**src/rtl/load_sequencer.sv**
```systemverilog
`default_nettype none
// ============================================================================
// Module      : load_sequencer
// Description : Control FSM that executes one RISC-V integer load (opcode
//               0000011) end to end: decode, rs1 read, effective address,
//               memory request/acknowledge, lane extraction with sign/zero
//               extension and register-file write-back.
// Options     : MISALIGN_TRAP_EN - when defined, misaligned accesses raise a
//               one-cycle 'misaligned' pulse and are abandoned. When
//               undefined, the low address bits are cleared to force
//               natural alignment.
// Revision    : 1.0 - initial release
// ============================================================================
module load_sequencer #(
  parameter int WORDSIZE = 64,
  parameter int SIZE     = 32
) (
  input  logic                clk,
  input  logic                reset,
  input  logic                instr_valid,
  output logic                instr_ready,
  input  logic [SIZE-1:0]     machine_instruction,
  output logic [4:0]          rf_rs1_addr,
  input  logic [WORDSIZE-1:0] rf_rs1_data,
  output logic                mem_req,
  output logic [WORDSIZE-1:0] mem_addr,
  output logic [1:0]          mem_size,
  input  logic                mem_ack,
  input  logic [WORDSIZE-1:0] mem_rdata,
  output logic                rf_we,
  output logic [4:0]          rf_rd_addr,
  output logic [WORDSIZE-1:0] rf_wdata,
  output logic                busy,
  output logic                illegal
`ifdef MISALIGN_TRAP_EN
  ,
  output logic                misaligned
`endif
);

  localparam logic [6:0] OPCODE_LOAD = 7'b0000011;
  localparam logic [2:0] FUNCT3_BAD  = 3'b111;

  typedef enum logic [2:0] {
    S_IDLE = 3'd0,
    S_READ = 3'd1,
    S_ADDR = 3'd2,
    S_MEM  = 3'd3,
    S_WB   = 3'd4
  } state_t;

  state_t state_q;
  state_t state_d;

  // Latched instruction and datapath registers
  logic [SIZE-1:0]     instr_q;
  logic [WORDSIZE-1:0] rs1_data_q;
  logic [WORDSIZE-1:0] mem_addr_q;
  logic [1:0]          mem_size_q;
  logic [WORDSIZE-1:0] wdata_q;
  logic                illegal_q;
`ifdef MISALIGN_TRAP_EN
  logic                misaligned_q;
`endif

  // Decoded fields of the latched instruction
  logic [11:0] imm;
  logic [4:0]  rs1;
  logic [2:0]  funct3;
  logic [4:0]  rd;

  assign imm    = instr_q[31:20];
  assign rs1    = instr_q[19:15];
  assign funct3 = instr_q[14:12];
  assign rd     = instr_q[11:7];

  // Legality of the instruction currently offered on the input port
  logic in_legal;
  assign in_legal = (machine_instruction[6:0] == OPCODE_LOAD) &&
                    (machine_instruction[14:12] != FUNCT3_BAD);

  // Effective address and the low-bit mask implied by the access size
  logic [WORDSIZE-1:0] eff_addr;
  logic [2:0]          low_mask;
  logic [WORDSIZE-1:0] addr_next;
  logic                addr_misaligned;

  assign eff_addr = rs1_data_q + {{(WORDSIZE-12){imm[11]}}, imm};

  // Bits that must be zero for a naturally aligned access of this size
  always_comb begin
    low_mask = 3'b000;
    case (funct3[1:0])
      2'd0:    low_mask = 3'b000;
      2'd1:    low_mask = 3'b001;
      2'd2:    low_mask = 3'b011;
      default: low_mask = 3'b111;
    endcase
  end

  assign addr_misaligned = |(eff_addr[2:0] & low_mask);

`ifdef MISALIGN_TRAP_EN
  // Misaligned accesses are trapped, so the address goes out unmodified
  assign addr_next = eff_addr;
`else
  // Misaligned accesses are silently forced onto the natural boundary
  assign addr_next = eff_addr & ~{{(WORDSIZE-3){1'b0}}, low_mask};
`endif

  // Lane extraction and extension of the returned doubleword
  logic [WORDSIZE-1:0] shifted;
  logic [WORDSIZE-1:0] load_value;

  assign shifted = mem_rdata >> {mem_addr_q[2:0], 3'b000};

  // Select the addressed bytes and sign- or zero-extend per funct3
  always_comb begin
    load_value = '0;
    case (funct3)
      3'b000:  load_value = {{(WORDSIZE-8){shifted[7]}},   shifted[7:0]};
      3'b001:  load_value = {{(WORDSIZE-16){shifted[15]}}, shifted[15:0]};
      3'b010:  load_value = {{(WORDSIZE-32){shifted[31]}}, shifted[31:0]};
      3'b011:  load_value = shifted;
      3'b100:  load_value = {{(WORDSIZE-8){1'b0}},  shifted[7:0]};
      3'b101:  load_value = {{(WORDSIZE-16){1'b0}}, shifted[15:0]};
      3'b110:  load_value = {{(WORDSIZE-32){1'b0}}, shifted[31:0]};
      default: load_value = '0;
    endcase
  end

  // State register
  always_ff @(posedge clk) begin
    if (reset) begin
      state_q <= S_IDLE;
    end else begin
      state_q <= state_d;
    end
  end

  // Next-state logic and state-decoded handshake outputs
  always_comb begin
    state_d     = state_q;
    instr_ready = 1'b0;
    mem_req     = 1'b0;
    rf_we       = 1'b0;
    busy        = 1'b1;
    case (state_q)
      S_IDLE: begin
        instr_ready = 1'b1;
        busy        = 1'b0;
        if (instr_valid && in_legal) begin
          state_d = S_READ;
        end
      end
      S_READ: begin
        state_d = S_ADDR;
      end
      S_ADDR: begin
`ifdef MISALIGN_TRAP_EN
        if (addr_misaligned) begin
          state_d = S_IDLE;
        end else begin
          state_d = S_MEM;
        end
`else
        state_d = S_MEM;
`endif
      end
      S_MEM: begin
        mem_req = 1'b1;
        if (mem_ack) begin
          state_d = S_WB;
        end
      end
      S_WB: begin
        // x0 is hard-wired to zero, so its write is suppressed
        rf_we   = (rd != 5'd0);
        state_d = S_IDLE;
      end
      default: begin
        state_d = S_IDLE;
      end
    endcase
  end

  // Datapath captures: instruction, rs1 operand, address/size, load data
  always_ff @(posedge clk) begin
    if (reset) begin
      instr_q    <= '0;
      rs1_data_q <= '0;
      mem_addr_q <= '0;
      mem_size_q <= 2'd0;
      wdata_q    <= '0;
      illegal_q  <= 1'b0;
    end else begin
      illegal_q <= 1'b0;
      if ((state_q == S_IDLE) && instr_valid) begin
        instr_q   <= machine_instruction;
        illegal_q <= !in_legal;
      end
      if (state_q == S_READ) begin
        rs1_data_q <= rf_rs1_data;
      end
      if (state_q == S_ADDR) begin
        mem_addr_q <= addr_next;
        mem_size_q <= funct3[1:0];
      end
      if ((state_q == S_MEM) && mem_ack) begin
        wdata_q <= load_value;
      end
    end
  end

`ifdef MISALIGN_TRAP_EN
  // One-cycle misalignment pulse raised when ADDR abandons the access
  always_ff @(posedge clk) begin
    if (reset) begin
      misaligned_q <= 1'b0;
    end else begin
      misaligned_q <= (state_q == S_ADDR) && addr_misaligned;
    end
  end

  assign misaligned = misaligned_q;
`endif

  assign rf_rs1_addr = rs1;
  assign rf_rd_addr  = rd;
  assign mem_addr    = mem_addr_q;
  assign mem_size    = mem_size_q;
  assign rf_wdata    = wdata_q;
  assign illegal     = illegal_q;

endmodule
`default_nettype wire

```
**config.mk**
```make
export PLATFORM = ihp-sg13g2
export DESIGN_NAME = load_sequencer
export DESIGN_NICKNAME = d
export VERILOG_FILES = /design/src/rtl/load_sequencer.sv
export SDC_FILE = /design/constraint.sdc
export NUM_CORES = 1
export LEC_CHECK = 0
export BUFFER_PORTS_ARGS = -buffer_cell sg13g2_buf_2
export CORE_ASPECT_RATIO = 0.7
export CORE_UTILIZATION = 45
export CTS_CLUSTER_SIZE = 6
export DETAILED_ROUTE_END_ITERATION = 12
export PLACE_DENSITY = 0.79
export SETUP_SLACK_MARGIN = 0.02
export SLEW_MARGIN = 20
export SYNTH_ARGS = -nofsm -noshare
export SYNTH_HDL_FRONTEND = slang
export SYNTH_SLANG_ARGS = --single-unit
export TNS_END_PERCENT = 20
```
**constraint.sdc**
```tcl
create_clock -name clk -period 5.5 [get_ports clk]
set_clock_uncertainty 0.2 [all_clocks]
set_input_delay 0.55 -clock clk [delete_from_list [all_inputs] [get_ports clk]]
set_output_delay 0.55 -clock clk [all_outputs]
set_load 0.05 [all_outputs]
```
==> results of run 1 <==
## worst max-delay path: stages, from the launching register on
cell and delay [ns]:
dfrbpq_1 0.22, buf_1 0.24, nor2b_1 0.41, a22oi_1 0.19, nand2_1 0.08, o21ai_1 0.08, nor4_1 0.14, nor2b_1 0.16
nand2_1 0.10, buf_1 0.18, buf_1 0.20, buf_1 0.20, a21oi_1 0.07, nor3_1 0.13
## flip-flops by register name, indices dropped and copies added, names as in the netlist
register and cells:
illegal 1, instr_q 25, mem_addr 64, mem_size 2, rf_wdata 64, rs1_data_q 64, state_q 3
## logic make-up (layout without fill, tap and decap cells)
group / count (synthesis) / in the layout / synth area share
compound gates: 379 / 379 / 0.138
xor+xnor: 51 / 51 / 0.0267
buf+inv: 305 / 588 / 0.0924
flops: 223 / 223 / 0.395
mux: 88 / 88 / 0.0699
other cells: 1 / 223 / 0.000262
simple gates: 870 / 870 / 0.278
## metal layers
metal | vias to the layer above | wire length, um
Metal1 | 7547 | -
Metal5 | - | 592
Metal4 | 45 | 2860
Metal3 | 612 | 35200
Metal2 | 7089 | 35500
## layout by cell type, fill, tap and decap left out, types with 18 or more instances in the layout
cell type	instances
nand3_1	68
buf_16	49
nand2_1	312
a21o_1	26
nand4_1	38
nand2b_1	25
nor2b_1	28
dfrbpq_1	223
o21ai_1	64
a221oi_1	38
nor2_1	130
or3_1	18
nor3_1	86
a21oi_1	208
a22oi_1	40
xor2_1	19
xnor2_1	32
mux2_1	71
buf_1	178
inv_1	52
buf_2	308
and2_1	45
nand3b_1	39
tiehi	223
## how the worst max path moves through the flow
stage           startpoint  slack, ns           end  depth (start not counted)
6_report       mem_addr[0]       2.77  rf_wdata[35]                         13
5_1_grt        mem_addr[0]       2.63  rf_wdata[61]                         14
4_1_cts        mem_addr[0]       2.85  rf_wdata[35]                         14
3_5_place_dp   mem_addr[0]       2.86  rf_wdata[35]                         14
3_3_place_gp   mem_addr[0]       3.01  rf_wdata[41]                         14
2_1_floorplan   state_q[1]       3.48          busy                          3
## final cells by class
| class | instances | area [um2] | share of cell area |
|---|---|---|---|
| Clock buffer | 49 | 2220 | 0.0667 |
| Clock inverter | 2 | 16.3 | 0.000490 |
| Inverter | 51 | 278 | 0.00833 |
| Multi-Input combinational cell | 1388 | 14200 | 0.426 |
| Sequential cell | 223 | 10900 | 0.328 |
| Tie cell | 223 | 1620 | 0.0486 |
| Timing Repair Buffer | 486 | 4090 | 0.123 |
## power by group through the flow
| stage | clock (mW) | sequential (mW) | combinational (mW) |
|---|---|---|---|
| 2_1_floorplan | 0 | 2.25 | 0.205 |
| 3_3_place_gp | 0 | 2.26 | 0.289 |
| 3_5_place_dp | 0 | 2.26 | 0.296 |
| 4_1_cts | 1.88 | 2.24 | 0.297 |
| 5_1_grt | 1.95 | 2.24 | 0.332 |
| 6_report | 1.88 | 2.24 | 0.307 |
## per-stage QoR
stage | hold WS (ns) | std cells | instance area, um2 | power [mW]
finish | 0.0942 | 2422 | 33300 | 4.42
global route | 0.114 | 2422 | 33300 | 4.52
CTS | 0.0973 | 2422 | 33300 | 4.42
detailed placement | 0.0909 | 2371 | 31100 | 2.55
global placement | 0.0856 | 2371 | 31100 | 2.54
floorplan | 0.0755 | 2139 | 29300 | 2.46
## synthesized netlist by cell type
master and n:
nor2_2 1, and2_1 45, a221oi_1 38, dfrbpq_1 223, a21oi_1 208, nand4_1 38, or2_1 10, nor2b_1 28
buf_1 175, a21o_1 26, nand3_1 68, a22oi_1 40, xnor2_1 32, a21oi_2 3, or3_1 18, nor4_2 4
o21ai_1 64, and4_1 8, xor2_1 19, mux4_1 17, nor3_2 5, nor2_1 130, and3_1 17, buf_4 18
buf_2 49, and3_2 4, mux2_1 71, or4_1 12, tiehi 1, nand2_1 312, nor4_1 16, buf_16 1
buf_8 11, nor2b_2 4, inv_1 51, nand2b_1 25, nand3b_1 39, nor3_1 86
==> impl_metrics.json, run 1 <==
{
  "post_cts_resized": 0,
  "dp_hpwl_um": 61100,
  "portBuffers": 308,
  "combPwrFrac": 0.069,
  "ys_seq_area_frac": 0.395,
  "power_density_mw_per_mm2": 133,
  "final.setup.worst_slack_ns": 2.77,
  "avgRoutedWirePerCell_um": 30.6,
  "slew_violations": 0,
  "metal3_usage": 0.203,
  "ant_nets": 0,
  "finalHoldViolations": 0,
  "hold_buffers": 0,
  "worstReg2RegEnd": "rf_wdata[35]",
  "required_ns": 5.43,
  "cap_violations": 0,
  "well_tap_count": 0,
  "holdPathEnd": "mem_addr[32]",
  "tightest_slew_ns": 0.588,
  "coreArea_mm2": 0.0605,
  "power_leakage_nw": 1870,
  "avgViaCountPerCell": 6.31,
  "initial_core_util": 0.458,
  "r2r_start": "mem_addr[0]",
  "rsz0062_at_grt": "false",
  "ir_worst_vdd_uv": 5140,
  "status": "finished, final reports clean",
  "power_frac_clock": 0.424,
  "grtUsageTotal": 0.118,
  "r2r_slack_ns": 2.77,
  "fillers": 3410,
  "crit_fanout": 8,
  "syn_to_final_growth_pct": 20.4,
  "grt_max_degree": 9,
  "synth_cells": 1917,
  "grt_busiest_layer": "Metal2",
  "layout-drive-gt1-share": 0.156,
  "synth_area_leader_cell": "dfrbpq_1",
  "yosysWarnings": 1,
  "grt.overflow.total": 0,
  "vias": 15293,
  "fanout_violations": 0,
  "avgSynthCellArea_um2": 14.4,
  "synth-seq-cells": 223,
  "insertion_delay_ns": 0.27,
  "cts_root_buf": "buf_16",
  "dp_slack_ns": 2.86,
  "h-tree-depth": 3,
  "p_switching_mw": 0.782,
  "final_core_util": 0.551,
  "die_y_um": 243,
  "grt_pass1_wl_um": 111000,
  "die_x_um": 331,
  "start_kind": "flop",
  "clk_path_buf_depth": 3,
  "totalNegativeSetupSlack_ns": 0,
  "cts.clk_slew.worst_paths_ns": 0.02,
  "fmax_mhz": 366,
  "hold_start": "mem_addr[32]",
  "cts_buffers": 47,
  "min_path_type": "flop to flop",
  "cts_tree": "built",
  "min_period_over_period": 0.497,
  "synth_top_area_frac": 0.395,
  "drtIter0Drc": 1156,
  "grtUsagemetal4": 0.00312,
  "post-cts-setup-buffers": 0,
  "timing.hold.worst_path_depth": 2,
  "synthesis.area_mm2": 0.0277,
  "routed_wl_um": 74200,
  "use_metal2": 0.268,
  "pwr-share-seq": 0.506,
  "rows": 54,
  "place_congestion": 0.587,
  "worstSetupEndpointType": "flop",
  "firstDrtPassIters": 5,
  "ios": 309,
  "synth_area_leaders": "dfrbpq_1 39%, nand2_1 8.2%, a21oi_1 6.8%, mux2_1 4.7%, buf_1 4.6%",
  "switching_share": 0.177,
  "internal-power_mw": 3.64,
  "r2r_cells": 13,
  "cts_sinks": 223,
  "crit_arrival_ns": 2.66,
  "antenna_found_initial": 0,
  "grt_pass1_vias": 15548,
  "synth_cell_types": 38,
  "design.die.area_mm2": 0.0804,
  "relSlewSlack": 0.765,
  "critical_path_class": "flop to flop",
  "antenna_cells": 0,
  "min_period_ns": 2.73,
  "final_nets": 2584,
  "finalSetupViolCount": 0,
  "drcViolationCount": 0
}
Note: power is estimated with default switching activity, not from simulation.
==> run 2, diff against run 1 <==
Settings changed: PLACE_DENSITY 0.79 to 0.82.
Clock period 5.5 ns to 2.3 ns, I/O delays scaled along.
==> run 2 against run 1 <==
Effect of this change:
- sequential cell count is the same
- combinational power grew to 2.7 times the previous value
- final area grew 5.7%
- clock power grew 140%
- global-route usage grew 0.29 points
- register-to-register slack lost 2.7 ns
- wire length grew 3.0%
- die area is the same
- first-iteration DRC count grew 2.9%
- non-clock buffer count grew 136
- largest cell class unchanged
- largest power group unchanged
- highest routed layer unchanged
==> impl_metrics.json, run 2 (synthesis results as in run 1) <==
{
  "well_tap_count": 0,
  "clk_path_buf_depth": 3,
  "internal-power_mw": 8.79,
  "min_period_ns": 2.25,
  "ant_nets": 0,
  "insertion_delay_ns": 0.27,
  "antenna_cells": 0,
  "grtUsageTotal": 0.121,
  "avgViaCountPerCell": 6.25,
  "required_ns": 2.22,
  "final_cell_mix": "326 x buf_2, 312 x nand2_1, 223 x tiehi",
  "final_common_cell": "buf_2",
  "multi_input_area_mm2": 0.0142,
  "syn_to_final_growth_pct": 27.3,
  "grt_pass1_vias": 15947,
  "cap_violations": 0,
  "vias": 16000,
  "grt_pass1_wl_um": 114000,
  "crit_fanout": 8,
  "finalSetupViolCount": 0,
  "finalHoldViolations": 0,
  "h-tree-depth": 3,
  "routed_wl_um": 76400,
  "combPwrFrac": 0.079,
  "critical_path_class": "flop to flop",
  "firstDrtPassIters": 6,
  "power_leakage_nw": 1800,
  "fanout_violations": 0,
  "drcViolationCount": 0,
  "drtIter0Drc": 1189,
  "min_period_over_period": 0.976,
  "avgRoutedWirePerCell_um": 29.9,
  "p_switching_mw": 1.88,
  "tightest_slew_ns": 0.402,
  "cts_buffers": 47,
  "rows": 54,
  "cts_sinks": 223,
  "pwr-share-seq": 0.502,
  "worstSetupEndpointType": "flop",
  "ir_worst_vdd_uv": 6490,
  "coreArea_mm2": 0.0605,
  "layout-drive-gt1-share": 0.159,
  "ios": 309,
  "grt_max_degree": 9,
  "crit_path_start": "rs1_data_q[11]",
  "antenna_found_initial": 0,
  "final_core_util": 0.583,
  "cts.clk_slew.worst_paths_ns": 0.02,
  "grt.overflow.total": 0,
  "slew_violations": 0,
  "die_y_um": 243,
  "placed_cells": 2405,
  "fillers": 3234,
  "rsz0062_at_grt": "true",
  "totalNegativeSetupSlack_ns": 0,
  "status": "finished, final reports clean",
  "place_congestion": 0.590,
  "regArea_mm2": 0.0109,
  "initial_core_util": 0.458,
  "cts_tree": "built",
  "hold_start": "rf_rs1_data[1]",
  "min_path_type": "primary input to flop",
  "dp_hpwl_um": 61100,
  "r2r_start": "rs1_data_q[11]",
  "start_kind": "flop",
  "switching_share": 0.176,
  "power_density_mw_per_mm2": 303,
  "die_x_um": 331,
  "power_frac_clock": 0.420,
  "stdcell_count": 2558,
  "cts_root_buf": "buf_16",
  "fmax_mhz": 445,
  "design.die.area_mm2": 0.0804,
  "portBuffers": 308,
  "crit_arrival_ns": 2.16,
  "relSlewSlack": 0.840,
  "final_nets": 2720
}
-- run 2: worst paths after layout --
kind / end / slack, ns / cells past startpoint
max reg2reg: mem_addr[40] / 0.05 / 12
max: mem_addr[40] / 0.05 / 12
min reg2reg: mem_addr[28] / 0.09 / 2
min: rs1_data_q[1] / 0.03 / 3
-- run 2: timing repair --
| item | 4_1_cts | 5_1_grt |
|---|---|---|
| resized for setup | 0 | 9 |
| hold buffers | 91 | 0 |
| setup endpoints to repair | 5 | 44 |
| hold endpoints to repair | 91 | 0 |
| pin swaps | 1 | 9 |
| setup buffers | 1 | 10 |
-- run 2: power groups by stage --
stage	Clock (mW)	Combinational, mW	Sequential [mW]
2_1_floorplan	0	0.489	5.38
3_3_place_gp	0	0.694	5.39
3_5_place_dp	0	0.711	5.39
4_1_cts	4.49	0.812	5.35
5_1_grt	4.66	0.906	5.36
6_report	4.48	0.839	5.36
-- run 2: worst max-delay path: stages (launching register included) --
cell and delay, ns:
dfrbpq_1 0.22, nor2b_2 0.18, nand4_1 0.23, o21ai_1 0.12, buf_1 0.14, and3_1 0.13, a221oi_1 0.09, buf_2 0.15
buf_1 0.10, nor3_1 0.14, or3_1 0.12, nand3_1 0.12, a21oi_1 0.15
-- run 2: area by class of cell --
type,count,share of cell area
tie cells,223,0.0459
clock buffers,49,0.0631
clock inverters,2,0.000463
inverters,51,0.00788
multi-input cells,1388,0.403
flip-flops and latches,223,0.310
repair buffers,622,0.170
-- run 2: metrics by stage --
stage	area [um2]	total power, mW	setup slack (ns)	hold slack [ns]
floorplan	29300	5.87	0.333	0.0755
global placement	31400	6.08	-0.000417	0.0828
detailed placement	31400	6.10	-0.0965	0.0887
CTS	35100	10.7	0.0320	0.00939
global route	35200	10.9	-0.0118	0.0306
finish	35200	10.7	0.0547	0.0256
-- run 2: metal layers --
metal	share of wire	routed length (um)	GRT usage
Metal5	0.0046	348	0.00105
Metal4	0.058	4400	0.00711
Metal3	0.46	35500	0.202
Metal2	0.47	36200	0.281
==> run 3, diff against run 2 <==
Settings changed: CORE_ASPECT_RATIO 0.7 to 1.25, CORE_MARGIN set to 20.
==> run 3 against run 2 <==
Effect of this change:
- global-route usage decreased by 0.64 points
- combinational power up 2%
- die area grew 3.4%
- critical path type unchanged
- critical endpoint is now mem_addr[54]
- highest routed layer unchanged
==> impl_metrics.json, run 3 (synthesis results as in run 1) <==
{
  "pwr-share-seq": 0.518,
  "p_switching_mw": 1.84,
  "grt_max_degree": 9,
  "power_density_mw_per_mm2": 294,
  "cap_violations": 0,
  "die_y_um": 317,
  "totalNegativeSetupSlack_ns": 0,
  "fillers": 3164,
  "h-tree-depth": 3,
  "rsz0062_at_grt": "true",
  "min_path_type": "primary input to flop",
  "dp_hpwl_um": 59400,
  "avgRoutedWirePerCell_um": 29.6,
  "internal-power_mw": 8.51,
  "r2r_slack_ns": 0.09,
  "finalSetupViolCount": 0,
  "min_period_ns": 2.21,
  "well_tap_count": 0,
  "place_congestion": 0.588,
  "dpl_cell_area_mm2": 0.0314,
  "fanout_violations": 0,
  "clk_path_buf_depth": 3,
  "power_leakage_nw": 1800,
  "die_x_um": 262,
  "layout-drive-gt1-share": 0.158,
  "grt_pass1_vias": 15345,
  "grt.overflow.total": 0,
  "multi_input_area_mm2": 0.0142,
  "final_core_util": 0.584,
  "fmax_mhz": 453,
  "combPwrFrac": 0.082,
  "critical_path_class": "flop to flop",
  "antenna_cells": 0,
  "r2r_start": "rs1_data_q[11]",
  "slew_violations": 0,
  "ios": 309,
  "cts_sinks": 223,
  "required_ns": 2.28,
  "holdPathEnd": "rf_wdata[61]",
  "worstSetupEndpointType": "flop",
  "hold_start": "mem_rdata[61]",
  "worstReg2RegEnd": "mem_addr[54]",
  "cts_root_buf": "buf_8",
  "grt_pass1_wl_um": 112000,
  "cts.clk_slew.worst_paths_ns": 0.02,
  "power_frac_clock": 0.400,
  "regArea_mm2": 0.0109,
  "firstDrtPassIters": 5,
  "initial_core_util": 0.460,
  "min_period_over_period": 0.961,
  "tightest_slew_ns": 0.529,
  "insertion_delay_ns": 0.31,
  "portBuffers": 308,
  "routed_wl_um": 75900,
  "coreArea_mm2": 0.0602,
  "syn_to_final_growth_pct": 27.1,
  "avgViaCountPerCell": 6.37,
  "total_power_mw": 10.3,
  "r2r_cells": 12,
  "wl_metal3_um": 29800,
  "rows": 72,
  "antenna_found_initial": 0,
  "final_common_cell": "buf_2",
  "drtIter0Drc": 1223,
  "switching_share": 0.178,
  "grtUsageTotal": 0.114,
  "drcViolationCount": 0,
  "wl_metal4_um": 6510,
  "final_cell_mix": "327 x buf_2, 312 x nand2_1, 223 x tiehi",
  "relSlewSlack": 0.789,
  "ant_nets": 0,
  "final.setup.worst_slack_ns": 0.0906,
  "final_nets": 2730,
  "cts_tree": "built",
  "finalHoldViolations": 0,
  "status": "finished, final reports clean",
  "vias": 16348,
  "final_area_mm2": 0.0352,
  "dp_slack_ns": 0.0591,
  "ir_worst_vdd_uv": 4890,
  "cts_buffers": 47,
  "crit_fanout": 6,
  "crit_arrival_ns": 2.19,
  "design.die.area_mm2": 0.0831,
  "start_kind": "flop",
  "timing.hold.worst_path_depth": 3,
  "metal2Wirelength_um": 39500
}
run 3: changes by cell type in the layout (fill, tap and decap cells not counted), sizes merged:
cell | before | now
dlygate4sd3 | 91 | 98
buf | 580 | 583
run 3: worst max-delay path by stage:
stage                   start      endpoint  slack [ns]  cells past startpoint
4_1_cts           instr_q[31]  mem_addr[60]        0.05                     13
5_1_grt        rs1_data_q[11]  mem_addr[46]       -0.03                     12
2_1_floorplan     mem_addr[0]  rf_wdata[53]        0.33                     14
3_5_place_dp      instr_q[31]  mem_addr[60]        0.06                     13
6_report       rs1_data_q[11]  mem_addr[54]        0.09                     12
3_3_place_gp      instr_q[23]  mem_addr[18]        0.11                      9
run 3: cell type report:
| class | instances | area share |
|---|---|---|
| multi-input combinational | 1388 | 0.404 |
| sequential | 223 | 0.311 |
| timing repair buffer | 632 | 0.173 |
| clock buffer | 49 | 0.0576 |
| tie | 223 | 0.0460 |
| inverter | 51 | 0.00789 |
| clock inverter | 2 | 0.000464 |
run 3: what timing repair did:
| action | CTS | global route |
|---|---|---|
| setup buffers | 0 | 18 |
| endpoints found under the setup margin | 0 | 26 |
| gates resized for setup | 0 | 12 |
| hold buffers | 95 | 3 |
| hold endpoints to repair | 95 | 3 |
run 3: worst max-delay path, cell delays in order, from the launching register on:
cell	delay (ns)
dfrbpq_1	0.23
nor2b_2	0.17
nand4_1	0.22
o21ai_1	0.12
buf_2	0.14
and3_1	0.13
a221oi_1	0.07
buf_2	0.14
buf_1	0.09
a221oi_1	0.22
nand3_1	0.18
a21oi_1	0.11
nand3b_1	0.08
run 3: power groups by stage:
stage / Combinational (mW) / Clock [mW] / Sequential, mW
after detailed placement: 0.713 / 0 / 5.39
final: 0.853 / 4.14 / 5.36
after floorplan: 0.489 / 0 / 5.38
after CTS: 0.818 / 4.16 / 5.35
after global placement: 0.699 / 0 / 5.39
after global routing: 0.921 / 4.30 / 5.36
run 3: metrics by stage:
| step | hold slack (ns) | cells |
|---|---|---|
| after floorplan | 0.0755 | 2139 |
| after global placement | 0.0822 | 2401 |
| after detailed placement | 0.0892 | 2401 |
| after global routing | 0.0169 | 2568 |
| after CTS | 0.00368 | 2547 |
| final | 0.0317 | 2568 |
run 3: layer usage:
metal   GRT usage  up-vias  share of wire
Metal3      0.158      928           0.39
Metal1          -     7832              -
Metal5          0        -         0.0011
Metal4    0.00889       14          0.086
Metal2      0.306     7574           0.52
